==> config.mk <==
export PLATFORM = asap7
export DESIGN_NAME = alu_share_arbiter
export DESIGN_NICKNAME = d
export VERILOG_FILES = /design/src/rtl/alu_pkg.sv /design/src/rtl/alu_share_arbiter_rr_pick.sv /design/src/rtl/alu_share_arbiter.sv
export SDC_FILE = /design/constraint.sdc
export NUM_CORES = 1
export LEC_CHECK = 0
export BUFFER_PORTS_ARGS = -buffer_cell BUFx2_ASAP7_75t_R
export CAP_MARGIN = 20
export CORE_ASPECT_RATIO = 2
export CORE_UTILIZATION = 40
export CORNER = BC
export DETAILED_ROUTE_END_ITERATION = 8
export PLACE_DENSITY = 0.7
export SLEW_MARGIN = 20
export SYNTH_ARGS = -nofsm -noshare
export SYNTH_HDL_FRONTEND = slang
export SYNTH_SLANG_ARGS = --single-unit
==> constraint.sdc <==
# times in ps, capacitances in fF
create_clock -name clk -period 190 [get_ports clk]
set_clock_uncertainty 5 [all_clocks]
set_input_delay 38 -clock clk [delete_from_list [all_inputs] [get_ports clk]]
set_output_delay 38 -clock clk [all_outputs]
set_load 2 [all_outputs]
==> src/rtl/alu_pkg.sv <==
// alu_pkg: definitions shared by the ALU sharing logic.
//   - ALU_* : 4-bit ALU operation codes as seen on alu_op.
//   - state_t : sequencer states of the arbiter (IDLE, EXEC, RESP).
package alu_pkg;

    localparam logic [3:0] ALU_ADD  = 4'b0000;
    localparam logic [3:0] ALU_SUB  = 4'b0001;
    localparam logic [3:0] ALU_PASS = 4'b0010;
    localparam logic [3:0] ALU_NOT  = 4'b0011;
    localparam logic [3:0] ALU_AND  = 4'b0100;
    localparam logic [3:0] ALU_OR   = 4'b0101;
    localparam logic [3:0] ALU_NAND = 4'b0110;
    localparam logic [3:0] ALU_NOR  = 4'b0111;
    localparam logic [3:0] ALU_XOR  = 4'b1000;
    localparam logic [3:0] ALU_XNOR = 4'b1001;
    localparam logic [3:0] ALU_SLL  = 4'b1010;
    localparam logic [3:0] ALU_SRL  = 4'b1011;
    localparam logic [3:0] ALU_ASL1 = 4'b1100;
    localparam logic [3:0] ALU_ASR1 = 4'b1101;
    localparam logic [3:0] ALU_NEG  = 4'b1110;
    localparam logic [3:0] ALU_ZERO = 4'b1111;

    typedef enum logic [1:0] {
        IDLE = 2'd0,
        EXEC = 2'd1,
        RESP = 2'd2
    } state_t;

endpackage

==> src/rtl/alu_share_arbiter_rr_pick.sv <==
// rr_pick: combinational round-robin selector.
//   req       : request bits, one per requester
//   last      : index of the most recently granted requester
//   grant     : one-hot grant (all zero when nothing requests)
//   grant_idx : index of the granted requester
//   any       : high when some request is present
// The scan starts at last+1 (mod NREQ), so the previous winner has the
// lowest priority on the next decision.
module rr_pick #(
    parameter int NREQ = 2
) (
    input  logic [NREQ-1:0]         req,
    input  logic [$clog2(NREQ)-1:0] last,
    output logic [NREQ-1:0]         grant,
    output logic [$clog2(NREQ)-1:0] grant_idx,
    output logic                    any
);

    localparam int IW = $clog2(NREQ);

    int cand;

    always_comb begin
        grant     = '0;
        grant_idx = '0;
        any       = 1'b0;
        cand      = 0;
        for (int k = 1; k <= NREQ; k++) begin
            cand = (int'(last) + k) % NREQ;
            if (!any && req[cand[IW-1:0]]) begin
                any                = 1'b1;
                grant[cand[IW-1:0]] = 1'b1;
                grant_idx          = cand[IW-1:0];
            end
        end
    end

endmodule

==> src/rtl/alu_share_arbiter.sv <==
// alu_share_arbiter: shares one combinational ALU between NREQ requesters.
//   clk, reset            : clock, synchronous active-high reset
//   req_valid/req_ready   : per-requester request channel
//   req_op/req_a/req_b    : per-requester op and operands (packed slices)
//   rsp_valid/rsp_ready   : per-requester response channel (one-hot valid)
//   rsp_result/rsp_bcond  : captured ALU result, shared by all requesters
//   alu_in_1/2, alu_op    : drive the ALU (idle value: zeros, ZERO op)
//   alu_result/alu_bcond  : ALU combinational outputs
//   busy                  : an operation is in flight
//
// Handshakes: a transfer happens on a rising clk edge where both valid and
// ready of the same requester are high. Request fields are sampled only on
// that edge; valid may drop beforehand without effect. A response is held
// (valid and data stable) until the owner's ready is high at an edge.
module alu_share_arbiter
    import alu_pkg::*;
#(
    parameter int NREQ = 2,
    parameter int W    = 32
) (
    input  logic              clk,
    input  logic              reset,
    input  logic [NREQ-1:0]   req_valid,
    output logic [NREQ-1:0]   req_ready,
    input  logic [4*NREQ-1:0] req_op,
    input  logic [W*NREQ-1:0] req_a,
    input  logic [W*NREQ-1:0] req_b,
    output logic [NREQ-1:0]   rsp_valid,
    input  logic [NREQ-1:0]   rsp_ready,
    output logic [W-1:0]      rsp_result,
    output logic              rsp_bcond,
    output logic [W-1:0]      alu_in_1,
    output logic [W-1:0]      alu_in_2,
    output logic [3:0]        alu_op,
    input  logic [W-1:0]      alu_result,
    input  logic              alu_bcond,
    output logic              busy
);

    localparam int IW = $clog2(NREQ);

    state_t          state;
    logic [IW-1:0]   last;
    logic [IW-1:0]   owner;
    logic [3:0]      op_q;
    logic [W-1:0]    a_q;
    logic [W-1:0]    b_q;

    logic [NREQ-1:0] pick_grant;
    logic [IW-1:0]   pick_idx;
    logic            pick_any;

    rr_pick #(.NREQ(NREQ)) u_pick (
        .req       (req_valid),
        .last      (last),
        .grant     (pick_grant),
        .grant_idx (pick_idx),
        .any       (pick_any)
    );

    // Ready goes only to the round-robin winner, and only while idle, so an
    // accepted request is exactly "IDLE and some request present".
    assign req_ready = (state == IDLE) ? pick_grant : '0;

    always_ff @(posedge clk) begin
        if (reset) begin
            state      <= IDLE;
            last       <= IW'(NREQ - 1);
            owner      <= '0;
            op_q       <= ALU_ZERO;
            a_q        <= '0;
            b_q        <= '0;
            rsp_result <= '0;
            rsp_bcond  <= 1'b0;
        end else begin
            case (state)
                IDLE: begin
                    if (pick_any) begin
                        op_q  <= req_op[4*int'(pick_idx) +: 4];
                        a_q   <= req_a[W*int'(pick_idx) +: W];
                        b_q   <= req_b[W*int'(pick_idx) +: W];
                        owner <= pick_idx;
                        last  <= pick_idx;
                        state <= EXEC;
                    end
                end
                EXEC: begin
                    rsp_result <= alu_result;
                    rsp_bcond  <= alu_bcond;
                    state      <= RESP;
                end
                RESP: begin
                    // Only the owner's ready can close the response.
                    if (rsp_ready[owner]) begin
                        state <= IDLE;
                    end
                end
                default: state <= IDLE;
            endcase
        end
    end

    // The ALU sees the latched operands only during EXEC; otherwise it is
    // parked on the ZERO op with zero inputs.
    assign alu_in_1 = (state == EXEC) ? a_q  : '0;
    assign alu_in_2 = (state == EXEC) ? b_q  : '0;
    assign alu_op   = (state == EXEC) ? op_q : ALU_ZERO;

    always_comb begin
        rsp_valid = '0;
        if (state == RESP) begin
            rsp_valid[owner] = 1'b1;
        end
    end

    assign busy = (state != IDLE);

endmodule

==> impl_metrics.yaml, run 1 <==
synth:
  avgSynthCellArea_um2: 0.125
  synth_seq_cells: 105
  syn_nets: 811
  ys_seq_area_share_pct: 38.5
  synth_top_area_share_pct: 38.5
  synth_area_leaders: "DFFHQNx1 (39%), OA211x2 (15%), AO21x1 (7.8%)"
  yosys.area.top_type: "DFFHQNx1"
  ys_warn_count: 1
  netlist_area_um2: 79.4
  synth.distinct_cells: 19
  syn_inst: 636
cells_and_area:
  filler_cell_count: 1046
  drive_gt1_share_pct: 58.6
  layout_common_cells: "BUFx2 (262), DFFHQNx1 (104), OA211x2 (102)"
  nets: 1087
  n_antenna_cell: 0
  mostFrequentLayoutCell: "BUFx2"
  fin_cells: 1062
  syn2layout_area_growth_pct: 35.6
die:
  die_w_um: 12.0
  fp-row-count: 73
  dieArea_um2: 262
  die_h_um: 21.9
  ios: 281
  start_util_pct: 40.6
  core-area_um2: 196
setup_path:
  cp-end-kind: "output pin"
  cp.arrival_ps: 185
  crit_type: "reg2out"
  critPathLaunchType: "flop"
  critPathMaxStageDelay_ps: 46
  path_cells: "BUFx3 > AND2x2 > BUFx3 > INVx2 > AOI211x1 > BUFx3"
  cp_slowest_cell: "DFFHQNx1"
  cpMostUsedCell: "BUFx3"
  r2r-start: "state[0]$_SDFFE_PP0P_"
  startpoint: "state[0]$_SDFFE_PP0P_"
  cp_max_fo: 3
  critical_path_required_ps: 147
placement:
  place_inst: 1035
  gp_congestion: 0.557
  io_buffers: 280
  hpwl_um: 1680
power_and_ir_drop:
  switching_share_pct: 30.9
  comb_power_share_pct: 34.8
  switching_power_mw: 0.740
  pwr-share-clk_pct: 20.7
  p_leak_nw: 69.9
  seqPwrFrac_pct: 44.5
  p_int_mw: 1.65
  vdd_drop_max_mv: 8.04
  power_density_mw_per_mm2: 22200
route:
  vias_per_cell: 6.34
  firstDrtPassIters: 5
  drc: 0
  drt_iter0_markers: 163
  dr_wl_m3_um: 1070
  drt-m2-wl_um: 662
  drtAntennaViolNets: 0
  drt-total-wl_um: 2210
  wl_per_cell_um: 2.08
  wl_m4_um: 272
  vias: 6734
run_status:
  violations: "negative setup slack"
  status: "finished, violations left"
clock_tree:
  cts_buffers: 9
  clkSlewWorstSetupHoldPaths_ps: 23
  cts_sinks: 105
  insertion_delay_ps: 49
  cts_buffer_depth: 2
  root_buffer: "BUFx4"
  h-tree-depth: 3
  cts_tree: "built"
flow_run:
  cap_violations: 0
global_routing:
  grt_max_degree: 43
  grt_pass1_wl_um: 3280
  overflow: 0
  grt_pass1_vias: 6746
  grt_usage_pct: 9.99
timing:
  finalSetupViolCount: 83
  fin_tns_setup_ps: -2490
  hold_violations: 0
  clock.fmax_ghz: 4.38
  finalCritPeriodShare_pct: 120
  worst_pin_slew_ps: 82.8
  setup_slack_ps: -38.2
  rsz0062_at_grt: "true"
  period_needed_ps: 228
  slew_headroom_pct: 74.1
  slew_viol_final: 0
min_path:
  min_path_type: "in2reg"
  hold_path.startpoint: "reset"
logic make-up (layout without fill, tap and decap cells):
logic type / count (synthesis) / in the layout / share of synthesized area [%]
buffers and inverters: 102 / 382 / 9.99
AOI/OAI and AO/OA: 182 / 182 / 24.1
and+or+nand+nor: 247 / 247 / 27.4
DFF: 105 / 105 / 38.5
power groups by stage:
stage	combinational, mW	sequential (mW)	clock [mW]
floorplan	0.602	1.09	0
global placement	0.770	1.09	0
detailed placement	0.774	1.09	0
CTS	0.815	1.06	0.499
global route	0.872	1.07	0.519
finish	0.833	1.07	0.495
registers in the layout (all words and copies together) (netlist names):
name        count
op_q            4
owner           1
last            1
b_q            32
state           2
a_q            32
rsp_result     32
rsp_bcond       1
worst max-delay path: cells and delay by family (launching register included):
family | cells | cell delay, ps
compound gates | 1 | 12
buf+inv | 4 | 58
flops | 1 | 46
simple gates | 1 | 19
final cells by class:
class | count | area (um^2) | area share [%]
Clock buffer | 11 | 1.47 | 1.37
Clock inverter | 4 | 0.292 | 0.271
Inverter | 44 | 1.98 | 1.84
Multi-Input combinational cell | 429 | 41.7 | 38.7
Sequential cell | 105 | 30.6 | 28.4
Tap cell | 146 | 4.26 | 3.95
Timing Repair Buffer | 323 | 27.4 | 25.4
Yosys cell counts:
cell type and n:
BUFx6f 8, NAND2x1 67, AND3x1 2, AND2x2 70, INVx1 43, AO21x1 71, OR2x6 1, AOI211x1 1
OR3x1 41, NOR2x1 65, BUFx3 3, DFFHQNx1 105, OA211x2 102, INVx2 1, BUFx12f 6, OA21x2 6
OAI21x1 2, BUFx2 41, NAND2x2 1
path summary, 6_finish.rpt:
kind | depth (start not counted) | slack (ps) | to
setup / recovery | 6 | -38 | req_ready[0]
hold / removal | 2 | 7 | last$_SDFFE_PP1P_
setup reg to reg | 7 | -3 | a_q[3]$_SDFFE_PP0P_
hold reg to reg | 2 | 47 | rsp_result[21]$_SDFFE_PP0P_
metal layers:
metal	track usage (%)	vias to the layer above	share of wire (%)
M3	20.5	507	48
M1	-	2688	-
M2	17.6	3364	30
M7	0	-	0
M5	6.26	2	9.4
M4	4.49	171	12
M6	0	2	0
per-stage QoR:
stage	util, %	hold slack, ps	total power [mW]	area [um^2]	setup slack, ps
6_report	55.0	7.20	2.39	108	-38.2
5_1_grt	55.0	4.69	2.46	108	-45.3
4_1_cts	54.2	4.08	2.38	106	-40.7
3_5_place_dp	52.1	46.3	1.87	102	6.20
3_3_place_gp	52.1	46.2	1.86	102	5.66
2_1_floorplan	-	40.7	1.69	79.4	5.05
what timing repair did:
item / CTS / global route
resized for setup: 46 / 26
hold buffers: 1 / 0
cloned: 4 / 1
endpoints found under the setup margin: 73 / 92
pin swaps: 2 / 5
setup buffers: 6 / 0
endpoints found under the hold margin: 1 / 0
No activity file was read; power rests on OpenSTA's default activity.
==> run 2, diff against run 1 <==
--- a/config.mk
+++ b/config.mk
@@ -18 +18,2 @@
 export SYNTH_SLANG_ARGS = --single-unit
+export TNS_END_PERCENT = 5
--- a/constraint.sdc
+++ b/constraint.sdc
@@ -5,2 +5,2 @@
 set_output_delay 38 -clock clk [all_outputs]
-set_load 2 [all_outputs]
+set_load 10 [all_outputs]
==> impl_metrics.yaml, run 2 (synthesis results as in run 1) <==
clock_tree:
  root_buffer: "BUFx4"
  cts_sinks: 105
  cts_buffer_depth: 2
  insertion_delay_ps: 50
  cts_tree: "built"
  clkSlewWorstSetupHoldPaths_ps: 24
  h-tree-depth: 3
  cts_buffers: 9
power_and_ir_drop:
  power_density_mw_per_mm2: 23000
  p_leak_nw: 77.9
  vdd_drop_max_mv: 7.34
route:
  drc: 0
  firstDrtPassIters: 4
  drt_iter0_markers: 94
  drt-total-wl_um: 2270
  drtAntennaViolNets: 0
  vias: 6730
  wl_per_cell_um: 2.13
  vias_per_cell: 6.32
global_routing:
  grt_max_degree: 66
  busiest_layer: "M3"
  overflow: 0
  grt_pass1_vias: 6605
  grt_usage_pct: 10.2
  grtUsagem4_pct: 4.82
  globalRoutem3Util_pct: 19.4
  grt_use_m2_pct: 18.5
  grt_pass1_wl_um: 3340
placement:
  place_inst: 1036
  hpwl_um: 1710
  io_buffers: 280
  preCtsSetupSlack_ps: -1.27
  gp_congestion: 0.555
cells_and_area:
  filler_cell_count: 1079
  mostFrequentLayoutCell: "BUFx2"
  multi_input_area_um2: 42.7
  nets: 1089
  syn2layout_area_growth_pct: 42.2
  fin_cells: 1065
  n_antenna_cell: 0
  biggestRegsByFlops: "a_q x32, b_q x32, rsp_result x32"
  layout_common_cells: "BUFx2 (208), DFFHQNx1 (104), OA211x2 (102)"
  ff_latch_area_um2: 30.6
  post-route-util_pct: 57.7
  drive_gt1_share_pct: 60.5
run_status:
  status: "finished, violations left"
  violations: "negative setup slack"
setup_path:
  crit_type: "reg2out"
  critPathLaunchType: "flop"
  critical_path_required_ps: 147
  cp.arrival_ps: 195
  cp_max_fo: 5
  cp-end-kind: "output pin"
flow_run:
  cap_violations: 0
timing:
  hold_violations: 0
  slew_headroom_pct: 70.9
  rsz0062_at_grt: "true"
  fin_tns_setup_ps: -3135
  clock.fmax_ghz: 4.20
  setup_slack_ps: -48.0
  finalCritPeriodShare_pct: 125
  finalSetupViolCount: 73
  slew_viol_final: 0
  worst_pin_slew_ps: 93.3
  period_needed_ps: 238
  whs_ps: 6.48
min_path:
  min_path_type: "in2reg"
die:
  fp-row-count: 73
  start_util_pct: 40.6
  die_h_um: 21.9
  ios: 281
  dieArea_um2: 262
  die_w_um: 12.0
  core-area_um2: 196
## run 2: changes by cell type in the layout (fill, tap and decap cells not counted), moves of 2 or more
cell    change
BUFx2      -54
BUFx24      -2
BUFx3      -10
BUFx4f      +6
BUFx6f     +64
INVx3       -2
NOR2x1     -17
NOR2x2     +17
## run 2: through the flow
| step | area [um^2] | power [mW] |
|---|---|---|
| after floorplan | 79.4 | 1.86 |
| after global placement | 102 | 2.04 |
| after detailed placement | 102 | 2.05 |
| after CTS | 109 | 2.56 |
| after global routing | 113 | 2.67 |
| final | 113 | 2.60 |
## run 2: layout make-up
class / count / share of cell area [%]
Timing Repair Buffer: 325 / 28.1
Clock buffer: 13 / 1.23
Inverter: 44 / 1.74
Sequential cell: 105 / 27.1
Tap cell: 146 / 3.77
Clock inverter: 3 / 0.232
Multi-Input combinational cell: 429 / 37.8
## run 2: critical path, cell delays in order (launching register included)
cell	delay (ps)
DFFHQNx1	47
INVx2	11
NAND2x2	18
BUFx6f	20
BUFx6f	16
NOR2x1	10
BUFx6f	18
## run 2: per-layer routing
metal	vias to the layer above	wire, um
M1	2693	-
M2	3380	684
M3	481	1050
M4	172	271
M5	2	265
M6	2	0
M7	-	0
## run 2: what timing repair did
| action | in CTS | in global routing |
|---|---|---|
| gates cloned | 3 | 3 |
| endpoints found under the hold margin | 1 | 0 |
| setup buffers | 5 | 2 |
| hold buffers | 1 | 0 |
| pin swaps | 1 | 1 |
| setup endpoints to repair | 73 | 73 |
| gates resized for setup | 185 | 82 |
## run 2: worst paths after layout
path | to | slack [ps] | cells after the start | start
max | alu_in_1[1] | -48 | 6 | state[0]$_SDFFE_PP0P_
min | last$_SDFFE_PP1P_ | 6 | 2 | reset
max reg2reg | b_q[25]$_SDFFE_PP0P_ | 7 | 6 | state[1]$_SDFFE_PP0P_
min reg2reg | rsp_result[31]$_SDFFE_PP0P_ | 47 | 2 | rsp_result[31]$_SDFFE_PP0P_
## run 2: power by group
group	total (mW)	internal, mW	switching, mW
Sequential	1.08	0.988	0.0888
Combinational	1.06	0.497	0.563
Clock	0.460	0.175	0.285
Total	2.60	1.66	0.937
==> run 3, diff against run 2 <==
ABC_AREA = 1   (was default)
PLACE_DENSITY = 0.67   (was 0.7)
==> impl_metrics.yaml, run 3 <==
run_status:
  status: "finished, violations left"
  violations: "negative setup slack"
min_path:
  whs_path_depth: 3
  hold_path.startpoint: "alu_result[0]"
  holdPathEnd: "rsp_result[0]$_SDFFE_PP0P_"
  min_path_type: "in2reg"
global_routing:
  overflow: 0
  grt_pass1_wl_um: 3830
  grt_max_degree: 65
  grt_pass1_vias: 7550
  grt_usage_pct: 9.97
timing:
  finalCritPeriodShare_pct: 114
  whs_ps: 2.36
  slew_headroom_pct: 69.8
  slew_viol_final: 0
  finalSetupViolCount: 78
  setup_slack_ps: -26.9
  clock.fmax_ghz: 4.61
  hold_violations: 0
  period_needed_ps: 217
  worst_pin_slew_ps: 96.8
  rsz0062_at_grt: "true"
setup_path:
  cp_max_fo: 16
  critical_path_required_ps: 147
  crit_type: "reg2out"
  worstReg2RegEnd: "a_q[24]$_SDFFE_PP0P_"
  path_cells: "INVx4 > BUFx12f > AND3x1 > BUFx6f"
  reg2regPathDepth: 7
  r2r-start: "state[0]$_SDFFE_PP0P_"
  critPathMaxStageDelay_ps: 49
  cp-end-kind: "output pin"
  cp_slowest_cell: "DFFHQNx2"
  reg2reg_slack_ps: -0.7
  cp.arrival_ps: 174
  critPathLaunchType: "flop"
clock_tree:
  cts_buffer_depth: 2
  clkSlewWorstSetupHoldPaths_ps: 16
  root_buffer: "BUFx8"
  h-tree-depth: 3
  cts_sinks: 105
  cts_buffers: 9
  insertion_delay_ps: 44
  cts_tree: "built"
power_and_ir_drop:
  p_total_mw: 2.78
  vdd_drop_max_mv: 10.6
  seqPwrFrac_pct: 36.9
  switching_power_mw: 1.09
  switching_share_pct: 39.2
  p_leak_nw: 80.2
  pwr-share-clk_pct: 21.4
  comb_power_share_pct: 41.7
  p_int_mw: 1.69
  power_density_mw_per_mm2: 21300
cells_and_area:
  n_antenna_cell: 0
  post-route-util_pct: 55.6
  mostFrequentLayoutCell: "BUFx2"
  fin_cells: 1286
  nets: 1296
  layout_common_cells: "BUFx2 (219), INVx1 (169), AOI21x1 (167)"
  drive_gt1_share_pct: 33.1
  syn2layout_area_growth_pct: 36.7
  biggestRegsByFlops: "a_q x32, b_q x32, rsp_result x32"
synth:
  synth_area_leaders: "DFFHQNx1 (32%), AOI21x1 (20%), OAI21x1 (13%)"
  synth_seq_cells: 105
  yosys.area.top_type: "DFFHQNx1"
  ys_warn_count: 1
  synth_top_area_share_pct: 32.0
  async_reset_ff_share_pct: 0
  syn_inst: 839
  synth.distinct_cells: 18
  synthTopCellsByCount: "INVx1 (171), AOI21x1 (167), OAI21x1 (106)"
  syn_nets: 1014
  avgSynthCellArea_um2: 0.114
  netlist_area_um2: 95.7
  synth_most_common_cell: "INVx1"
  ys.flop_type: "DFFHQNx1"
  ys_seq_area_share_pct: 32.0
route:
  vias_per_cell: 5.92
  firstDrtPassIters: 4
  wl_per_cell_um: 1.95
  vias: 7613
  wl_m4_um: 254
  dr_wl_m3_um: 1210
  drc: 0
  drt-m2-wl_um: 787
  drt-total-wl_um: 2510
  drtAntennaViolNets: 0
  drt_iter0_markers: 71
flow_run:
  cap_violations: 0
die:
  fp-row-count: 80
  start_util_pct: 40.6
  ios: 281
  die_w_um: 12.9
  dieArea_um2: 309
  core-area_um2: 236
  die_h_um: 23.9
placement:
  place_inst: 1251
  preCtsSetupSlack_ps: 8.29
  gp_congestion: 0.550
  io_buffers: 280
  hpwl_um: 1950
run 3: kinds of logic after synthesis:
group	count (synthesis)	synth area share, %
AND/OR/NAND/NOR	219	20.5
AO/OA/AOI/OAI	274	33.4
buffers and inverters	241	14.2
flip-flops	105	32.0
run 3: per-stage QoR:
stage	area (um^2)	TNS, ps
after global routing	131	-2085
after floorplan	95.8	-344
after detailed placement	120	0
final	131	-1657
after CTS	129	-1687
after global placement	120	0
run 3: worst max path at each step:
stage / from / to / cells past startpoint
5_1_grt: state[1]$_SDFFE_PP0P_ / alu_in_1[28] / 4
3_3_place_gp: req_valid[0] / req_ready[1] / 7
4_1_cts: state[0]$_SDFFE_PP0P_ / req_ready[0] / 4
2_1_floorplan: state[0]$_SDFFE_PP0P_ / alu_in_1[12] / 4
3_5_place_dp: req_valid[0] / req_ready[1] / 7
6_report: state[0]$_SDFFE_PP0P_ / alu_in_2[17] / 4
run 3: per-layer routing:
metal,GRT usage (%),vias up,part of all wire (%)
M7,0,-,0
M6,0,0,0
M5,6.54,0,10
M4,4.27,167,10
M3,20.1,428,48
M2,18.1,3832,31
M1,-,3186,-
run 3: repair_timing:
action                                  in CTS  in global routing
endpoints found under the hold margin        7                  5
hold buffers                                 7                  5
pin swaps                                   17                 20
gates resized for setup                    200                 50
gates cloned                                 2                  2
endpoints found under the setup margin      73                 73
setup buffers                                3                  1
run 3: power by group through the flow:
stage	sequential, mW	clock [mW]	combinational, mW
floorplan	1.05	0	0.855
global placement	1.06	0	1.08
detailed placement	1.06	0	1.08
CTS	1.03	0.608	1.14
global route	1.03	0.632	1.21
finish	1.03	0.596	1.16
run 3: area by class of cell:
cell class                      instances  area [um^2]
Fill cell                            1266          105
Multi-Input combinational cell        493         51.9
Timing Repair Buffer                  338         33.5
Sequential cell                       105         30.6
Inverter                              174         7.77
Tap cell                              160         4.67
Clock buffer                           11         1.92
Clock inverter                          5        0.452
run 3: critical path, delay by kind of cell (launching register included):
kind	cells	cell delay [ps]
buffers and inverters	3	50
DFF	1	49
and+or+nand+nor	1	24
